===== src/rtl/lct_tmb_tx_if.sv =====
// LCT candidate inputs from the trigger core and LCT word outputs toward the TMB.
// master = trigger-core side, slave = lct_tmb_tx.
interface lct_tmb_tx_if #(
    parameter int unsigned BXN_W  = 12,
    parameter int unsigned DEAD_W = 3
);
    logic              hv, lv;
    logic [1:0]        hp, lp;
    logic [6:0]        hnp, lnp;
    logic              hfap, lfap;
    logic              hpatbp, lpatbp;
    logic              bc0;
    logic              trig_stop;
    logic [DEAD_W-1:0] dead_time;
    logic [11:0]       lct0, lct1;
    logic [BXN_W-1:0]  bxn;
    logic              bxn_err;
    logic              key_err;
    logic [15:0]       lct_cnt;

    modport master (
        output hv, lv, hp, lp, hnp, lnp, hfap, lfap, hpatbp, lpatbp, bc0, trig_stop, dead_time,
        input  lct0, lct1, bxn, bxn_err, key_err, lct_cnt
    );

    modport slave (
        input  hv, lv, hp, lp, hnp, lnp, hfap, lfap, hpatbp, lpatbp, bc0, trig_stop, dead_time,
        output lct0, lct1, bxn, bxn_err, key_err, lct_cnt
    );
endinterface


===== src/rtl/lct_tmb_tx.sv =====
// ALCT -> TMB LCT transmitter: validates, orders, dead-time filters and BXN-stamps the
// best/second LCT pair through a two-stage pipeline.
module lct_tmb_tx #(
    parameter int unsigned KEY_MAX = 47,
    parameter int unsigned BXN_W   = 12,
    parameter int unsigned BXN_MAX = 3563,
    parameter int unsigned BXN_OFS = 0,
    parameter int unsigned DEAD_W  = 3
) (
    input  logic          clk,
    input  logic          rst_n,
    lct_tmb_tx_if.slave   bus
);
    localparam logic [6:0]       LP_KEY_MAX = 7'(KEY_MAX);
    localparam logic [BXN_W-1:0] LP_BXN_MAX = BXN_W'(BXN_MAX);
    localparam logic [BXN_W-1:0] LP_BXN_OFS = BXN_W'(BXN_OFS);

    typedef enum logic [1:0] {StWaitBc0, StRun, StStop} state_e;

    state_e r_state, w_state_nxt;

    logic [BXN_W-1:0]  r_bxn, w_bxn_nxt;
    logic              r_bxn_err;

    logic [11:0]       r_s1_h, r_s1_l;
    logic [BXN_W-1:0]  r_s1_bxn;
    logic [DEAD_W-1:0] r_s1_dt;

    logic [1:0][DEAD_W-1:0] r_dcnt, w_dcnt_nxt;
    logic [1:0][6:0]        r_dkey, w_dkey_nxt;

    logic [11:0]       r_lct0, r_lct1;
    logic [BXN_W-1:0]  r_bxn_out;
    logic              r_key_err;
    logic [15:0]       r_cnt, w_cnt_nxt;

    logic              w_run;
    logic [6:0]        w_h_key, w_l_key;
    logic              w_h_bad, w_l_bad, w_h_ok, w_l_ok, w_h_sup, w_l_sup, w_h_go, w_l_go;
    logic              w_key_err;
    logic [1:0][11:0]  w_lct;
    logic [1:0]        w_n_tx;
    logic [16:0]       w_sum;

    always_comb begin
        w_state_nxt = r_state;
        unique case (r_state)
            StWaitBc0: if (bus.bc0)        w_state_nxt = StRun;
            StRun:     if (bus.trig_stop)  w_state_nxt = StStop;
            StStop:    if (!bus.trig_stop) w_state_nxt = StRun;
            default:                       w_state_nxt = StWaitBc0;
        endcase
    end

    // bc0 resync wins over the natural increment/wrap
    always_comb begin
        w_bxn_nxt = r_bxn + 1'b1;
        if (bus.bc0)                  w_bxn_nxt = LP_BXN_OFS;
        else if (r_bxn == LP_BXN_MAX) w_bxn_nxt = '0;
    end

    always_comb begin
        w_run   = (r_state == StRun);
        w_h_key = r_s1_h[6:0];
        w_l_key = r_s1_l[6:0];
        w_h_bad = r_s1_h[11] && (w_h_key > LP_KEY_MAX);
        w_l_bad = r_s1_l[11] && (w_l_key > LP_KEY_MAX);
        w_h_ok  = r_s1_h[11] && !w_h_bad;
        w_l_ok  = r_s1_l[11] && !w_l_bad && !(w_h_ok && (w_l_key == w_h_key));
        w_h_sup = ((r_dcnt[0] != '0) && (r_dkey[0] == w_h_key)) ||
                  ((r_dcnt[1] != '0) && (r_dkey[1] == w_h_key));
        w_l_sup = ((r_dcnt[0] != '0) && (r_dkey[0] == w_l_key)) ||
                  ((r_dcnt[1] != '0) && (r_dkey[1] == w_l_key));
        w_h_go  = w_run && w_h_ok && !w_h_sup;
        w_l_go  = w_run && w_l_ok && !w_l_sup;
        w_key_err = w_h_bad || w_l_bad;
        // a lone surviving second candidate is promoted into lct0
        w_lct[0] = w_h_go ? r_s1_h : (w_l_go ? r_s1_l : 12'd0);
        w_lct[1] = (w_h_go && w_l_go) ? r_s1_l : 12'd0;
        w_n_tx   = {1'b0, w_lct[0][11]} + {1'b0, w_lct[1][11]};
        w_sum    = {1'b0, r_cnt} + {15'd0, w_n_tx};
        w_cnt_nxt = w_sum[16] ? 16'hFFFF : w_sum[15:0];
    end

    always_comb begin
        w_dcnt_nxt = r_dcnt;
        w_dkey_nxt = r_dkey;
        for (int i = 0; i < 2; i++) begin
            if (w_lct[i][11]) begin
                w_dcnt_nxt[i] = r_s1_dt;
                w_dkey_nxt[i] = w_lct[i][6:0];
            end else if (w_run && (r_dcnt[i] != '0)) begin
                w_dcnt_nxt[i] = r_dcnt[i] - 1'b1;
            end
        end
    end

    always_ff @(posedge clk or negedge rst_n) begin
        if (!rst_n) begin
            r_state   <= StWaitBc0;
            r_bxn     <= '0;
            r_bxn_err <= 1'b0;
            r_s1_h    <= '0;
            r_s1_l    <= '0;
            r_s1_bxn  <= '0;
            r_s1_dt   <= '0;
            r_dcnt    <= '0;
            r_dkey    <= '0;
            r_lct0    <= '0;
            r_lct1    <= '0;
            r_bxn_out <= '0;
            r_key_err <= 1'b0;
            r_cnt     <= '0;
        end else begin
            r_state   <= w_state_nxt;
            r_bxn     <= w_bxn_nxt;
            r_bxn_err <= r_bxn_err ||
                         (bus.bc0 && (r_state != StWaitBc0) && (r_bxn != LP_BXN_MAX));
            r_s1_h    <= {bus.hv, bus.hp, bus.hfap, bus.hpatbp, bus.hnp};
            r_s1_l    <= {bus.lv, bus.lp, bus.lfap, bus.lpatbp, bus.lnp};
            r_s1_bxn  <= r_bxn;
            r_s1_dt   <= bus.dead_time;
            r_dcnt    <= w_dcnt_nxt;
            r_dkey    <= w_dkey_nxt;
            r_lct0    <= w_lct[0];
            r_lct1    <= w_lct[1];
            r_bxn_out <= r_s1_bxn;
            r_key_err <= w_key_err;
            r_cnt     <= w_cnt_nxt;
        end
    end

    assign bus.lct0    = r_lct0;
    assign bus.lct1    = r_lct1;
    assign bus.bxn     = r_bxn_out;
    assign bus.bxn_err = r_bxn_err;
    assign bus.key_err = r_key_err;
    assign bus.lct_cnt = r_cnt;
endmodule


===== src/flat_wrapper.sv =====
// flat-port wrapper written by rule: the top's interface ports become plain ports
module lct_tmb_tx_flat 
#(
    parameter int unsigned KEY_MAX = 47,
    parameter int unsigned BXN_W   = 12,
    parameter int unsigned BXN_MAX = 3563,
    parameter int unsigned BXN_OFS = 0,
    parameter int unsigned DEAD_W  = 3
)
  (clk, rst_n, bus_hv, bus_lv, bus_hp, bus_lp, bus_hnp, bus_lnp, bus_hfap, bus_lfap, bus_hpatbp, bus_lpatbp, bus_bc0, bus_trig_stop, bus_dead_time, bus_lct0, bus_lct1, bus_bxn, bus_bxn_err, bus_key_err, bus_lct_cnt);
  lct_tmb_tx_if #(.BXN_W(BXN_W), .DEAD_W(DEAD_W)) bus_i ();
  input  logic clk;
  input  logic rst_n;
  input wire logic [$bits(bus_i.hv)-1:0] bus_hv;
  input wire logic [$bits(bus_i.lv)-1:0] bus_lv;
  input wire logic [$bits(bus_i.hp)-1:0] bus_hp;
  input wire logic [$bits(bus_i.lp)-1:0] bus_lp;
  input wire logic [$bits(bus_i.hnp)-1:0] bus_hnp;
  input wire logic [$bits(bus_i.lnp)-1:0] bus_lnp;
  input wire logic [$bits(bus_i.hfap)-1:0] bus_hfap;
  input wire logic [$bits(bus_i.lfap)-1:0] bus_lfap;
  input wire logic [$bits(bus_i.hpatbp)-1:0] bus_hpatbp;
  input wire logic [$bits(bus_i.lpatbp)-1:0] bus_lpatbp;
  input wire logic [$bits(bus_i.bc0)-1:0] bus_bc0;
  input wire logic [$bits(bus_i.trig_stop)-1:0] bus_trig_stop;
  input wire logic [$bits(bus_i.dead_time)-1:0] bus_dead_time;
  output wire logic [$bits(bus_i.lct0)-1:0] bus_lct0;
  output wire logic [$bits(bus_i.lct1)-1:0] bus_lct1;
  output wire logic [$bits(bus_i.bxn)-1:0] bus_bxn;
  output wire logic [$bits(bus_i.bxn_err)-1:0] bus_bxn_err;
  output wire logic [$bits(bus_i.key_err)-1:0] bus_key_err;
  output wire logic [$bits(bus_i.lct_cnt)-1:0] bus_lct_cnt;
  assign bus_i.hv = bus_hv;
  assign bus_i.lv = bus_lv;
  assign bus_i.hp = bus_hp;
  assign bus_i.lp = bus_lp;
  assign bus_i.hnp = bus_hnp;
  assign bus_i.lnp = bus_lnp;
  assign bus_i.hfap = bus_hfap;
  assign bus_i.lfap = bus_lfap;
  assign bus_i.hpatbp = bus_hpatbp;
  assign bus_i.lpatbp = bus_lpatbp;
  assign bus_i.bc0 = bus_bc0;
  assign bus_i.trig_stop = bus_trig_stop;
  assign bus_i.dead_time = bus_dead_time;
  assign bus_lct0 = bus_i.lct0;
  assign bus_lct1 = bus_i.lct1;
  assign bus_bxn = bus_i.bxn;
  assign bus_bxn_err = bus_i.bxn_err;
  assign bus_key_err = bus_i.key_err;
  assign bus_lct_cnt = bus_i.lct_cnt;
  lct_tmb_tx #(.KEY_MAX(KEY_MAX), .BXN_W(BXN_W), .BXN_MAX(BXN_MAX), .BXN_OFS(BXN_OFS), .DEAD_W(DEAD_W)) u_core (.clk(clk), .rst_n(rst_n), .bus(bus_i));
endmodule

===== config.mk =====
export PLATFORM = asap7
export DESIGN_NAME = lct_tmb_tx_flat
export DESIGN_NICKNAME = d
export VERILOG_FILES = /design/src/rtl/lct_tmb_tx_if.sv /design/src/rtl/lct_tmb_tx.sv /design/src/flat_wrapper.sv
export SDC_FILE = /design/constraint.sdc
export NUM_CORES = 1
export LEC_CHECK = 0
export BUFFER_PORTS_ARGS = -buffer_cell BUFx2_ASAP7_75t_R
export CAP_MARGIN = 25
export CORE_MARGIN = 1
export CORE_UTILIZATION = 55
export CORNER = TC
export CTS_CLUSTER_DIAMETER = 8
export DETAILED_ROUTE_END_ITERATION = 16
export PLACE_DENSITY = 0.79
export SKIP_CTS_REPAIR_TIMING = 1
export SYNTH_ARGS = -nofsm -noshare
export SYNTH_HDL_FRONTEND = slang
export SYNTH_SLANG_ARGS = --single-unit

===== constraint.sdc =====
# times in ps, capacitances in fF
create_clock -name clk -period 720 [get_ports clk]
set_input_delay 0 -clock clk [delete_from_list [all_inputs] [get_ports clk]]
set_output_delay 0 -clock clk [all_outputs]
set_load 0.5 [all_outputs]

== Yosys cells after proc, flatten, opt, wreduce, memory -nomap -nowiden ==
Index checks and enable logic that the tools add are counted.

* Flip-flop bits (word level): 127
* Input bits: 31
* Output and inout port bits: 54
* Logic and storage cells: 84

* Add/sub/neg operators: 5
* Magnitude comparators: 2
* Equal/unequal tests: 12
* Multiplexer cells: 14
* Reduce and logical (&&, ||, !) cells: 35

{| class="wikitable"
|+ Operators by type and width
! operator !! count
|-
| two-way mux 12 bit || 5
|-
| == test 7 bit || 5
|-
| logical AND 1 bit || 19
|-
| adder 16 x 2 -> 17 bit || 1
|-
| two-way mux 16 bit || 1
|-
| > comparator 7 x 6 -> 1 bit, second input constant || 2
|-
| adder 12 x 1 -> 12 bit, second input constant || 1
|-
| == test 12 bit, second input constant || 1
|-
| two-way mux 3 bit || 4
|-
| inequality test 12 bit, second input constant || 1
|-
| two-way mux 2 bit || 3
|-
| inequality test 2 bit, second input constant || 3
|-
| one-hot mux 2 bit (3 select lines) || 1
|-
| nonzero test 2 bit || 3
|-
| nonzero test 3 bit || 2
|-
| subtractor 3 x 1 -> 3 bit, second input constant || 2
|-
| zero test 1 bit || 5
|-
| logical OR 1 bit || 4
|-
| AND reduction 3 bit || 1
|-
| adder 1 x 1 -> 2 bit || 1
|-
| == test 2 x 1 -> 1 bit, second input constant || 1
|-
| == test 2 bit, second input constant || 1
|-
| zero test 2 bit || 1
|}

== Longest topological paths before layout ==
Gate-level depths: netlist (run 1).

* Depth in word-level cells: 14
* Depth in mapped cells: 15
* Mapped depth without buffers: 12

== Least setup slack after synthesis (run 1) ==
OpenSTA, ideal clock, no wires.

* Kind: flip-flop to flip-flop
* From: reg u_core.r_s1_h[5]
* To: reg u_core.r_cnt[14], in the netlist u_core.bus.lct_cnt[14]
* Library setup time: 7.7 ps
* Arrival: 502.8 ps
* Data required time: 712.3 ps
* Setup slack: 209.6 ps
* Cell stages (with the launch flop): 16
* Buffers on the path: 3
* Period minus slack after synthesis: 510.4 ps
* Cell sequence: DFFASRHQNx1 -> BUFx6f -> XNOR2x2 -> AND4x1 -> AND4x1 -> NOR3x1 -> INVx1 -> BUFx6f -> BUFx6f -> FAx1 -> INVx1 -> OR5x1 -> OR4x2 -> OR3x1 -> OR3x1 -> AND2x4

* Cells in the longest elaborated chain, start to end: 14
* Elaborated cells between the ends (all ways): 25
* Those cells by class: add/sub (2); order compare (1); eq/ne (3); mux (4); reduce/logical (15)

{| class="wikitable"
|+ RTL lines
! element !! RTL line !! RTL
|-
| start, declared || lct_tmb_tx.sv:25 || <nowiki>logic [11:0] r_s1_h, r_s1_l;</nowiki>
|-
| start signal, assigned || lct_tmb_tx.sv:119 || <nowiki>r_s1_h <= {bus.hv, bus.hp, bus.hfap, bus.hpatbp, bus.hnp};</nowiki>
|-
| > comparator 7 x 6 -> 1 bit || lct_tmb_tx.sv:66 || <nowiki>w_h_bad = r_s1_h[11] && (w_h_key > LP_KEY_MAX);</nowiki>
|-
| logical AND 1 bit || lct_tmb_tx.sv:66 ||
|-
| zero test 1 bit || lct_tmb_tx.sv:68 || <nowiki>w_h_ok = r_s1_h[11] && !w_h_bad;</nowiki>
|-
| logical AND 1 bit || lct_tmb_tx.sv:68 ||
|-
| logical AND 1 bit || lct_tmb_tx.sv:69 || <nowiki>w_l_ok = r_s1_l[11] && !w_l_bad && !(w_h_ok && (w_l_key == w_h_key));</nowiki>
|-
| zero test 1 bit || lct_tmb_tx.sv:69 ||
|-
| logical AND 1 bit || lct_tmb_tx.sv:69 ||
|-
| logical AND 1 bit (2 in a row) || lct_tmb_tx.sv:75 || <nowiki>w_l_go = w_run && w_l_ok && !w_l_sup;</nowiki>
|-
| two-way mux 12 bit or logical AND 1 bit (tied branches) || lct_tmb_tx.sv:78, lct_tmb_tx.sv:79 ||
|-
| two-way mux 12 bit (on tied branches) || lct_tmb_tx.sv:78, lct_tmb_tx.sv:79 ||
|-
| adder 1 x 1 -> 2 bit * || lct_tmb_tx.sv:80 || <nowiki>w_n_tx = {1'b0, w_lct[0][11]} + {1'b0, w_lct[1][11]};</nowiki>
|-
| adder 16 x 2 -> 17 bit * || lct_tmb_tx.sv:81 || <nowiki>w_sum = {1'b0, r_cnt} + {15'd0, w_n_tx};</nowiki>
|-
| two-way mux 16 bit * || lct_tmb_tx.sv:82 || <nowiki>w_cnt_nxt = w_sum[16] ? 16'hFFFF : w_sum[15:0];</nowiki>
|-
| via u_core.w_cnt_nxt[14] || lct_tmb_tx.sv:35 || <nowiki>logic [15:0] r_cnt, w_cnt_nxt;</nowiki>
|-
| end signal, assigned || lct_tmb_tx.sv:129 || <nowiki>r_cnt <= w_cnt_nxt;</nowiki>
|-
| end, declared || lct_tmb_tx.sv:35 ||
|}

Mark *: on every way through the listed nets, which the timed path passes. The rest lies on a longest branch.
A chain may end at the register's enable or synchronous reset.

== Worst setup path in the final report (run 1) ==
* From: reg u_core.r_s1_l[5]
* To: reg u_core.r_cnt[14], in the netlist u_core.bus.lct_cnt[14]

* Cells in the longest elaborated chain, start to end: 12
* Elaborated cells between the ends (all ways): 23
* Those cells by class: add/sub (2); order compare (1); eq/ne (3); mux (4); reduce/logical (13)

{| class="wikitable"
|+ RTL lines
! element !! RTL line !! RTL
|-
| start, declared || lct_tmb_tx.sv:25 ||
|-
| start signal, assigned || lct_tmb_tx.sv:120 || <nowiki>r_s1_l <= {bus.lv, bus.lp, bus.lfap, bus.lpatbp, bus.lnp};</nowiki>
|-
| > comparator 7 x 6 -> 1 bit || lct_tmb_tx.sv:67 || <nowiki>w_l_bad = r_s1_l[11] && (w_l_key > LP_KEY_MAX);</nowiki>
|-
| logical AND 1 bit || lct_tmb_tx.sv:67 ||
|-
| zero test 1 bit || lct_tmb_tx.sv:69 ||
|-
| logical AND 1 bit (2 in a row) || lct_tmb_tx.sv:69 ||
|-
| logical AND 1 bit || lct_tmb_tx.sv:75 ||
|-
| logical AND 1 bit * || lct_tmb_tx.sv:75 ||
|-
| two-way mux 12 bit or logical AND 1 bit (tied branches) || lct_tmb_tx.sv:78, lct_tmb_tx.sv:79 ||
|-
| two-way mux 12 bit (on tied branches) || lct_tmb_tx.sv:78, lct_tmb_tx.sv:79 ||
|-
| adder 1 x 1 -> 2 bit * || lct_tmb_tx.sv:80 ||
|-
| adder 16 x 2 -> 17 bit * || lct_tmb_tx.sv:81 ||
|-
| two-way mux 16 bit * || lct_tmb_tx.sv:82 ||
|-
| via u_core.w_cnt_nxt[14] || lct_tmb_tx.sv:35 ||
|}

Marked as above.

==> impl.org, run 1 <==
** CTS
- TritonCTS built the clock tree.
- TritonCTS Buffers :: 17
- In this run the clock root is driven by a BUFx4.
- The later pin in the worst-skew pair is clocked with a latency of 84 ps.
- Maximum number of buffers from clock root to sink :: 2
- Clock transition at path regs :: 14 ps
- TritonCTS sink count :: 123
- The H-tree generated during clock tree synthesis spans 4 levels.

** Layout
- The area growth from synthesis to layout is 36.4%.
- Design Area, Final :: 106 um2
- Fin nets :: 841
- Number of cells in the finished layout apart from fillers :: 907
- Leaving out fill and tap cells, the most frequent cell in the layout is BUFx2.
- Commonest non-fill, non-tap cells in the layout :: 231 x BUFx2, 123 x DFFASRHQNx1, 123 x TIEHIx1
- Diodes inserted :: 0
- In the final layout, the share of cells above drive strength 1 is 0.410.

** Timing
- Measured against its own limit, the worst slew margin works out to 0.387.
- Hold Fails Final Rpt :: 0
- Dividing the final minimum period by the clock period gives 0.827.
- Total negative slack :: 0 ps
- The worst path needs 595 ps of the cycle, external delays included.
- Transition time of the tightest slew-check pin :: 196 ps
- The final number of max-transition violations was 0.
- Hold_ws :: 2.45 ps
- For this run, the top clock speed supported by timing is 1.68 GHz.
- Setup violations remaining at the end of the flow were counted as 0.
- Setup repair after global routing missed its margin :: no
- The clock arrives with 6.20 ps of skew.

** Yosys
- Synth top area cells :: DFFASRHQNx1 60%, XNOR2x2 6.8%, INVx1 4.9%
- DFFASRHQNx1 takes more of the synthesized area than any other cell.
- Mean post-synth cell area :: 0.173 um2
- Synthesized area :: 78.0 um2
- Among all flip-flop cells after synthesis, the most frequent one is DFFASRHQNx1.
- Yosys top cell area share :: 0.598
- FF+latch count, synth :: 123
- After technology mapping, the gate count stands at 452.
- Warning count from the yosys run :: 1
- Of the synthesized area, sequential elements account for 0.598.
- In the synthesized netlist the async set-or-reset flop fraction comes to 1.00.
- After synthesis, the netlist uses 38 different library cells.

** Job
- Number of maximum-capacitance constraint violations :: 0

** Floorplan
- The die is 13.9 um tall.
- Area of the core region :: 138 um2
- After floorplanning, the core was divided into 43 placement rows.
- 85 I/O pins were placed.
- For this configuration, the core starts out at a cell density of 0.566.
- From left edge to right edge, the die measures 13.9 um.
- The die covers 194 um2.

** Detailed routing
- Wire length per cell after detailed routing :: 1.67 um
- M3 wirelength from detailed routing :: 823 um
- The first routing iteration left 127 violations.
- Detailed-route DRC error count :: 0
- Total length of routed wires :: 1.52 mm
- Avg Vias per Cell :: 5.91
- Routed Antenna Nets :: 0
- For this block, the via count after detailed routing is 5,358.
- After detailed routing, the M4 layer carries 162 um of wire.
- After detailed routing, the wire length on M2 is 475 um.
- Number of iterations in the first detailed-routing pass :: 4

** Critical path
- Reg-to-reg critical path startpoint :: u_core.r_s1_l[5]$_DFF_PN0_
- In this run the worst path has a maximum fanout of 21.
- Arrival @ worst endpoint :: 670 ps
- Req. time, crit path :: 795 ps
- Worst Reg-to-Reg Cells :: 12
- The most critical setup path has its startpoint at u_core.r_s1_l[5]$_DFF_PN0_.
- In this run the register-to-register setup slack is 125 ps.
- The endpoint identified for the worst register-to-register timing path is u_core.bus.lct_cnt[14]$_DFF_PN0_.
- STA classifies the critical path endpoint as a flip-flop.
- The worst setup path is launched from a flip-flop.
- Crit Path Category :: flip-flop to flip-flop

** Global routing
- Vias in the first global route :: 4,403
- Summed over all layers, the global routing overflow is 0.
- The first global-routing pass estimated 2.19 mm of wire.
- Total global-route track usage :: 0.0896
- Pin count of the biggest net entering global routing :: 45

** Outcome
- The flow ran to the end, and the final reports show no timing, DRC or antenna violations.

** Placement
- Including well taps, the total number of placed cells is 726.
- Final GP Congestion :: 0.592
- Placed Instance Area :: 90.3 um2
- Final HPWL DP :: 998 um
- Number of buffers inserted by port buffering :: 82

** Power and ir drop
- Int Power :: 395 uW
- The share of total power dissipated in sequential elements is 0.357.
- Switching Fraction :: 0.311
- Dividing total power by cell area gives a power density of 5390 nW/um2.
- Leakage :: 0.0735 uW
- Share of total power in the clock network :: 0.376
- Across the VDD grid, the largest voltage drop is 2220 uV.
- In this run the power spent charging and discharging nets is 178 uW.
- The share of total power dissipated in combinational logic is 0.267.

** Hold path
- Startpoint of the most critical hold path :: bus_dead_time[1]
- The worst hold path was traced through 6 stages.
- Hold Path Class :: input port to flip-flop
- End point of the worst hold path :: u_core.r_s1_dt[1]$_DFF_PN0_
==> cells by family after synthesis <==
| logic type | count (synthesis) | share of synthesized area |
|---|---|---|
| flip-flops | 123 | 0.598 |
| AND/OR/NAND/NOR | 102 | 0.128 |
| AO/OA/AOI/OAI | 73 | 0.106 |
| XOR/XNOR | 41 | 0.0852 |
| buffers and inverters | 110 | 0.0796 |
| adder cells (fa/ha/maj) | 1 | 0.00262 |
| other | 2 | 0.00112 |
==> cell usage after synthesis (all sizes together) (2+ instances only) <==
| cell type | count |
|---|---|
| DFFASRHQN | 123 |
| NOR2 | 15 |
| XNOR2 | 38 |
| NAND3 | 3 |
| AO21 | 24 |
| XOR2 | 3 |
| OAI21 | 13 |
| NOR3 | 2 |
| OR5 | 2 |
| OR4 | 5 |
| INV | 89 |
| OA21 | 7 |
| OR3 | 18 |
| AND2 | 18 |
| NAND2 | 8 |
| OAI22 | 17 |
| BUF | 21 |
| AOI21 | 10 |
| AND3 | 21 |
| AND4 | 8 |
==> metrics by stage <==
step           worst slack, ps  power, uW   util
3_5_place_dp               138        343  0.655
2_1_floorplan              210        316      -
4_1_cts                    135        557  0.692
5_1_grt                    108        591  0.772
6_report                   125        574  0.772
3_3_place_gp               149        339  0.652
==> how the worst max path moves through the flow <==
stage                                            end  slack, ps  depth (start not counted)
CTS                 u_core.bus.lct_cnt[14]$_DFF_PN0_        135                         12
detailed placement  u_core.bus.lct_cnt[14]$_DFF_PN0_        138                         12
global route        u_core.bus.lct_cnt[14]$_DFF_PN0_        108                         12
floorplan           u_core.bus.lct_cnt[14]$_DFF_PN0_        210                         15
global placement    u_core.bus.lct_cnt[14]$_DFF_PN0_        149                         12
finish              u_core.bus.lct_cnt[14]$_DFF_PN0_        125                         12
==> worst max-delay path, stage by stage (launching register included) <==
cell         delay [ps]
DFFASRHQNx1          94
XNOR2x1              36
AND5x1               29
AO32x2               40
NOR3x2               49
INVx2                42
FAx1                 50
INVx1                26
OR5x1                61
OR4x2                62
OR3x1                39
OR3x1                33
AND2x4               19
==> cell type report <==
cell class	count	area, um2
Multi-Input combinational cell	217	25.1
Clock inverter	8	0.685
Sequential cell	123	46.6
Tie cell	125	5.47
Tap cell	86	2.51
Timing Repair Buffer	236	17.6
Inverter	89	3.92
Fill cell	618	31.5
Clock buffer	23	4.48
==> state kept, by name, indices dropped and copies added (netlist names), 2 cells and up <==
register / count
u_core.bus.lct_cnt: 16
u_core.bus.bxn: 12
u_core.r_bxn: 12
u_core.r_dkey: 12
u_core.r_s1_bxn: 12
u_core.r_s1_h: 12
u_core.r_s1_l: 12
u_core.bus.lct0: 11
u_core.bus.lct1: 11
u_core.r_dcnt: 6
u_core.r_s1_dt: 3
u_core.r_state: 2
==> metal layers <==
layer / GRT usage / part of all wire / vias to the layer above
M5: 0.0375 / 0.036 / 0
M1: - / - / 2006
M2: 0.195 / 0.31 / 2933
M4: 0.0328 / 0.11 / 64
M3: 0.178 / 0.54 / 355
M6: 0 / 0 / 0
M7: 0 / 0 / -
==> power groups by stage <==
| stage | combinational, uW | clock [uW] | sequential (uW) |
|---|---|---|---|
| 4_1_cts | 136 | 216 | 204 |
| 2_1_floorplan | 115 | 0 | 201 |
| 3_3_place_gp | 133 | 0 | 206 |
| 5_1_grt | 161 | 224 | 207 |
| 3_5_place_dp | 135 | 0 | 207 |
| 6_report | 153 | 216 | 205 |
Note: power is estimated with default switching activity, not from simulation.
==> inputs of run 2 (changes only) <==
--- a/config.mk
+++ b/config.mk
@@ -8,7 +8,7 @@
 export BUFFER_PORTS_ARGS = -buffer_cell BUFx2_ASAP7_75t_R
 export CAP_MARGIN = 25
 export CORE_MARGIN = 1
-export CORE_UTILIZATION = 55
+export CORE_UTILIZATION = 52
 export CORNER = TC
 export CTS_CLUSTER_DIAMETER = 8
 export DETAILED_ROUTE_END_ITERATION = 16
==> constraint.sdc (replaced) <==
# times in ps, capacitances in fF
create_clock -name clk -period 514 [get_ports clk]
set_input_delay 0 -clock clk [delete_from_list [all_inputs] [get_ports clk]]
set_output_delay 0 -clock clk [all_outputs]
set_load 0.5 [all_outputs]
==> impl.org, run 2 (synthesized netlist as in run 1, its figures left out) <==
** Timing
- The peak clock frequency supported by timing is 2.02 GHz (+20%).
- The post-route clock period utilization was 0.963 (+0.137).
- The relative slew slack is 0.589 (+0.202).
- Fin crit period :: 495 ps (-100 ps)
- Number of failing setup endpoints in the final timing report :: 0 (unchanged)
- Transition time of the tightest slew-check pin :: 132 ps (-64.6 ps)
- Total negative slack :: 0 ps (unchanged)
- Setup Skew :: 5.08 ps (-1.12 ps)
- Hold Fails Final Rpt :: 3 (+3)
- The tightest hold margin came to -44.2 ps (-46.6 ps).
- Number of max-slew violations in the final report :: 0 (unchanged)
- Setup repair after global routing left no endpoint under its margin.

** Layout
- The library cell used most frequently in the layout, excluding fill and tap cells, is BUFx2.
- The fraction of final layout cells with drive strength greater than 1 is 0.420 (+0.00919).
- The number of diodes added for antenna fixing is 0 (unchanged).
- Area growth from synthesis to final layout :: 37.5%
- Fin nets :: 853 (+1.4%)
- Number of cells in the finished layout apart from fillers :: 924 (+1.9%)
- The final instance area is 107 um2 (+0.82%).
- The flip-flop count of the largest register after layout was 16 (unchanged).
- The number of filler instances in the final layout was 671 (+8.6%).
- The library cells used most frequently in the layout, excluding fill and tap cells, are 238 x BUFx2, 123 x DFFASRHQNx1, 123 x TIEHIx1.

** Global routing
- The maximum number of pins on one net before global-route repair came to 71 (+58%).
- Total global-route track usage :: 0.0846 (-0.00496)
- Wire length of the first global-routing pass :: 2.12 mm (-3.1%)
- GR Overflow Total :: 0 (unchanged)
- The number of global-route vias before repair was 4,512 (+2.5%).

** Critical path
- Slack of the worst reg-to-reg path :: 19 ps (-106 ps)
- Worst Reg-to-Reg Cells :: 12 (unchanged)
- Reg-to-reg critical path startpoint :: u_core.r_s1_h[5]$_DFF_PN0_
- The worst setup path is captured at a flip-flop.
- The biggest fanout along the worst timing path is 6 (-71%).
- Arrival @ worst endpoint :: 570 ps (-100 ps)
- The required time reported for the critical path endpoint came to 589 ps (-206 ps).
- Reg2Reg Capture Point :: u_core.bus.lct_cnt[14]$_DFF_PN0_
- Kind of start point of the critical path :: flip-flop
- The worst setup path is of the flip-flop to flip-flop kind.

** Power and ir drop
- Int Power :: 554 uW (+40%)
- Proportion of power drawn by combinational gates :: 0.270 (+0.003)
- The switching fraction of total power was 0.307 (-0.00392).
- Share of total power in the clock network :: 0.373 (-0.003)
- Leakage :: 0.0743 uW (+1.2%)
- Maximum resistive drop on vdd :: 2590 uV (+17%)
- The fraction of power consumed by sequential logic came to 0.357 (about the same).
- Total net switching power :: 246 uW (+38%)
- The power per cell area is 7460 nW/um2 (+38%).

** Detailed routing
- Total length of routed wires :: 1.49 mm (-1.8%)
- Wire length per cell after detailed routing :: 1.61 um (-3.7%)
- The number of nets still failing antenna checks after routing came to 0 (unchanged).
- Detailed-route DRC error count :: 0 (unchanged)
- Vias after detailed routing :: 5,305 (-0.99%)
- The number of iterations in the first detailed-routing pass was 4 (unchanged).
- Avg Vias per Cell :: 5.74 (-2.8%)
- The iteration-0 DRC count of the detailed router came to 120 (-5.5%).

** Floorplan
- The area of the core region was 148 um2 (+7.5%).
- The starting utilization of the core area is 0.526 (-0.0395).
- Width of the die :: 14.2 um (+2.4%)
- The site row count came to 45 (+4.7%).
- The number of ports placed on the die boundary is 85 (unchanged).
- The vertical extent of the die was 14.2 um (+2.4%).
- Total die area :: 203 um2 (+4.9%)

** CTS
- Maximum number of buffers from clock root to sink :: 2 (unchanged)
- The clock buffer count from CTS is 17 (unchanged).
- TritonCTS built the clock tree.
- The register clock-pin slew on the reported worst setup and hold paths came to 14 ps (about the same).
- Clock root buffer :: BUFx4
- TritonCTS sink count :: 123 (unchanged)
- The number of levels the H-tree was split into was 4 (unchanged).
- Clock Latency Late Sink :: 83 ps (about the same)

** Placement
- The instance area after placement is 90.7 um2 (+0.39%).
- The final weighted congestion of routability-driven global placement was 0.584 (-1.3%).
- Final HPWL DP :: 963 um (-3.6%)
- The placed cell count was 736 (+1.4%).
- Number of buffers inserted by port buffering :: 82 (unchanged)

** Hold path
- Hold Path Class :: input port to flip-flop
- The worst hold path terminates at u_core.r_s1_h[8]$_DFF_PN0_.
- The startpoint identified for the worst hold timing path is bus_hfap.
- The number of stages on the worst hold path is 3 (-3).

** Outcome
- Result of the run :: finished, violations left
- The checks that failed: hold timing.

** Job
- The max-cap violation count came to 0 (unchanged).
-- run 2: cell count changes in the layout (fill, tap and decap cells not counted) --
cell    previous run  this run
BUFx2            231       238
BUFx3              4        10
BUFx10            18        19
BUFx24             1         0
BUFx6f             0         1
BUFx8              4         3
INVx3              2         3
INVx4              5         4
-- run 2: power by group through the flow --
stage | registers [uW] | logic, uW | clock network [uW]
floorplan | 281 | 161 | 0
global placement | 288 | 188 | 0
detailed placement | 289 | 191 | 0
CTS | 285 | 192 | 302
global route | 288 | 226 | 311
finish | 285 | 216 | 299
-- run 2: routing by layer --
metal,vias to the layer above,wire length [um],track usage
M7,-,0,0
M6,0,0,0
M5,0,46,0.0316
M4,60,151,0.0327
M3,317,809,0.174
M2,2896,480,0.179
M1,2032,-,-
-- run 2: through the flow --
step                      hold WS [ps]  setup slack (ps)  power, uW  utilization
final                            -44.2              19.0        800        0.724
after global placement            5.45              33.1        476        0.612
after CTS                        -84.2              20.3        778        0.646
after detailed placement          5.48              27.3        480        0.612
after global routing             -48.1              6.44        826        0.724
after floorplan                  -21.2              3.58        443            -
-- run 2: critical path: stages, from the launching register on --
cell and delay (ps):
DFFASRHQNx1 86, OA21x2 40, AND5x1 26, AO32x2 40, NOR3x2 17, INVx2 12, FAx1 27, INVx1 22
OR5x1 60, OR4x2 63, OR3x1 38, OR3x1 33, AND2x4 19
-- run 2: how the worst max path moves through the flow --
| stage | to | from | depth (start not counted) |
|---|---|---|---|
| global placement | u_core.bus.lct_cnt[14]$_DFF_PN0_ | u_core.r_s1_h[5]$_DFF_PN0_ | 12 |
| detailed placement | u_core.bus.lct_cnt[14]$_DFF_PN0_ | u_core.r_s1_h[5]$_DFF_PN0_ | 12 |
| floorplan | u_core.bus.lct_cnt[14]$_DFF_PN0_ | u_core.r_s1_h[5]$_DFF_PN0_ | 15 |
| CTS | u_core.bus.lct_cnt[14]$_DFF_PN0_ | u_core.r_s1_h[5]$_DFF_PN0_ | 12 |
| global route | u_core.bus.lct_cnt[14]$_DFF_PN0_ | u_core.r_s1_h[5]$_DFF_PN0_ | 12 |
| finish | u_core.bus.lct_cnt[14]$_DFF_PN0_ | u_core.r_s1_h[5]$_DFF_PN0_ | 12 |
-- run 2: cell type report --
type                       count  area [um2]  share of cell area
tap                           90        2.62              0.0245
clock buffer                  24        4.48              0.0417
clock inverter                 8       0.671             0.00625
sequential                   123        46.6               0.435
tie                          125        5.47              0.0510
timing repair buffer         248        18.4               0.171
multi-input combinational    217        25.1               0.234
inverter                      89        3.92              0.0366
==> inputs of run 3 (changes only) <==
--- a/config.mk
+++ b/config.mk
@@ -12,7 +12,8 @@
 export CORNER = TC
 export CTS_CLUSTER_DIAMETER = 8
 export DETAILED_ROUTE_END_ITERATION = 16
-export PLACE_DENSITY = 0.79
+export HOLD_SLACK_MARGIN = 10.0
+export PLACE_DENSITY = 0.78
 export SKIP_CTS_REPAIR_TIMING = 1
 export SYNTH_ARGS = -nofsm -noshare
 export SYNTH_HDL_FRONTEND = slang
==> impl.org, run 3 (synthesized netlist as in run 1, its figures left out) <==
** Outcome
- Result of the run :: finished, violations left
- The final reports fail on hold timing.

** Timing
- Worst setup margin :: 16.5 ps (-2.47 ps)
- The tightest hold margin is -49.1 ps (-4.92 ps).
- The sum of negative setup slack came to 0 ps (unchanged).
- Max-slew headroom at the worst pin :: 0.523 (-0.0661)
- The final number of max-transition violations was 0 (unchanged).
- Setup repair after global routing left no endpoint under its margin.
- Transition time of the tightest slew-check pin :: 153 ps (+21.1 ps)
- Share of the cycle needed by the critical path after routing :: 0.968 (+0.00480)
- The final count of hold timing violations was 8 (+5).
- Setup Skew :: 7.48 ps (+2.41 ps)
- The time the final worst path needs with I/O delays and setup came to 498 ps (+2.47 ps).
- Number of failing setup endpoints in the final timing report :: 0 (unchanged)
- The peak clock frequency supported by timing came to 2.01 GHz (-0.50%).

** Detailed routing
- Wire length per cell after detailed routing :: 1.55 um (-3.5%)
- Vias after detailed routing :: 5,346 (+0.77%)
- Post-route M2 wirelength :: 456 um (-5.0%)
- WL M4 :: 150 um (-0.66%)
- Routed Antenna Nets :: 0 (unchanged)
- The number of vias per cell after detailed routing is 5.80 (+1.1%).
- M3 wirelength from detailed routing :: 769 um (-4.9%)
- Detailed-route DRC error count :: 0 (unchanged)
- The sum of routed wire length over all layers was 1.43 mm (-3.8%).
- The number of iterations in the first detailed-routing pass came to 3 (-1).
- The iteration-0 DRC count of the detailed router came to 100 (-17%).
- The detailed router used layers up to and including M7.

** Layout
- The library cell used most frequently in the layout, excluding fill and tap cells, is BUFx2.
- Fraction of final layout cells sized beyond drive strength 1 :: 0.418 (-0.00210)
- Largest register FFs :: 16 (unchanged)
- Fin nets :: 850 (-0.35%)
- Commonest non-fill, non-tap cells in the layout :: 234 x BUFx2, 123 x DFFASRHQNx1, 123 x TIEHIx1
- The number of diodes added for antenna fixing came to 0 (unchanged).
- Relative to the synthesized area, the layout overhead comes to 37.2%.

** Global routing
- Total global-route track usage :: 0.0827 (-0.00187)
- The number of global-route vias before repair was 4,542 (+0.66%).
- Pin count of the biggest net entering global routing :: 68 (-4.2%)
- GR Overflow Total :: 0 (unchanged)
- Wire length of the first global-routing pass :: 2.10 mm (-0.94%)

** Floorplan
- Chip height :: 14.2 um (unchanged)
- The number of ports placed on the die boundary came to 85 (unchanged).
- Starting density of the core :: 0.526 (unchanged)
- The area of the core region was 148 um2 (unchanged).
- Total die area :: 203 um2 (unchanged)
- Width of the die :: 14.2 um (unchanged)
- Number of rows in the core area :: 45 (unchanged)

** Hold path
- The tightest min-delay check is of the input port to flip-flop type.
- Startpoint of the most critical hold path :: bus_hnp[5]

** Placement
- The final weighted congestion of routability-driven global placement was 0.568 (-2.9%).
- Number of buffers inserted by port buffering :: 82 (unchanged)
- The half-perimeter wire length after placement came to 964 um (about the same).
- Worst setup slack after placement :: 24.8 ps (-2.55 ps)

** Critical path
- Crit path max fanout :: 8 (+2)
- The startpoint identified for the worst register-to-register timing path is u_core.r_s1_l[4]$_DFF_PN0_.
- Library cell contributing the largest single delay on the critical path :: DFFASRHQNx1
- The critical path goes through XNOR2x2, AND4x1, AO32x2, NOR3x2, INVx2, FAx1, INVx1, OR5x1, OR4x2, OR3x1, OR3x1, AND2x4.
- The number of buffer and inverter stages on the critical path is 2 (unchanged).
- STA classifies the critical path startpoint as a flip-flop.
- Req. time, crit path :: 590 ps (about the same)
- Family with the most delay on the worst path :: simple AND/OR/NAND/NOR gates
- The critical path starts at u_core.r_s1_l[4]$_DFF_PN0_.
- The critical path is of the flip-flop to flip-flop type.
- Most repeated library cell on the critical path :: OR3x1
- Arrival @ worst endpoint :: 574 ps (+4 ps)
- Critical path's largest stage delay :: 92 ps (+5 ps)
- Critical Path End Type :: flip-flop

** CTS
- Clock Latency Late Sink :: 86 ps (+3 ps)
- Clock root buffer :: BUFx4
- TritonCTS sink count :: 123 (unchanged)
- The maximum count of clock buffers along a single path is 2 (unchanged).
- Count of H-tree levels built during CTS :: 4 (unchanged)
- Clock transition at path regs :: 15 ps (about the same)
- TritonCTS built the clock tree.
- The clock buffer count from CTS is 17 (unchanged).

** Power and ir drop
- The leakage power total is 0.0738 uW (-0.72%).
- The power per cell area came to 7380 nW/um2 (-0.98%).
- The overall power after layout was 791 uW (-1.2%).
- Maximum resistive drop on vdd :: 2830 uV (+9.4%)

** Job
- Number of maximum-capacitance constraint violations :: 0 (unchanged)
## run 3: cell count changes in the layout (fill, tap and decap cells not counted)
cell / change
BUFx2: -4
BUFx3: -1
INVx6: +4
INVx3: -1
CKINVDCx5p33: +1
BUFx10: -2
BUFx8: -2
INVx5: +2
## run 3: worst min-delay path, delay by kind of cell
kind / cells / cell delay, ps
buf+inv: 3 / 50
## run 3: final timing paths
kind,to,slack [ps],depth (start not counted)
worst max-delay path,u_core.bus.lct_cnt[14]$_DFF_PN0_,16,12
worst min-delay path,u_core.r_s1_h[5]$_DFF_PN0_,-49,3
worst max register to register,u_core.bus.lct_cnt[14]$_DFF_PN0_,16,12
worst min register to register,u_core.bus.bxn[2]$_DFF_PN0_,43,1
max in group asynchronous,u_core.r_s1_bxn[1]$_DFF_PN0_,418,8
min in group asynchronous,u_core.r_dcnt[4]$_DFFE_PN0P_,9,7
## run 3: cell type report
| cell class | instances | area [um2] |
|---|---|---|
| Inverter | 89 | 3.92 |
| Multi-Input combinational cell | 217 | 25.1 |
| Sequential cell | 123 | 46.6 |
| Tap cell | 90 | 2.62 |
| Fill cell | 731 | 41.2 |
| Timing Repair Buffer | 245 | 18.2 |
| Tie cell | 125 | 5.47 |
| Clock buffer | 18 | 3.57 |
| Clock inverter | 14 | 1.59 |
## run 3: per-layer routing
metal / track usage / up-vias
M1: - / 2025
M2: 0.173 / 2913
M3: 0.167 / 336
M4: 0.0325 / 68
M5: 0.0358 / 2
M6: 0 / 2
M7: 0 / -
## run 3: report_power, final
group          switching, uW  internal [uW]  total [uW]  leakage [uW]
Sequential              39.2            245         285        0.0193
Clock                    131            159         291       0.00704
Combinational           90.3            125         215        0.0475
## run 3: metrics by stage
step	instances	instance area, um2	utilization
final	921	107	0.722
after global routing	921	107	0.722
after CTS	767	95.7	0.646
after detailed placement	735	90.6	0.611
after global placement	735	90.6	0.611
after floorplan	575	83.4	-
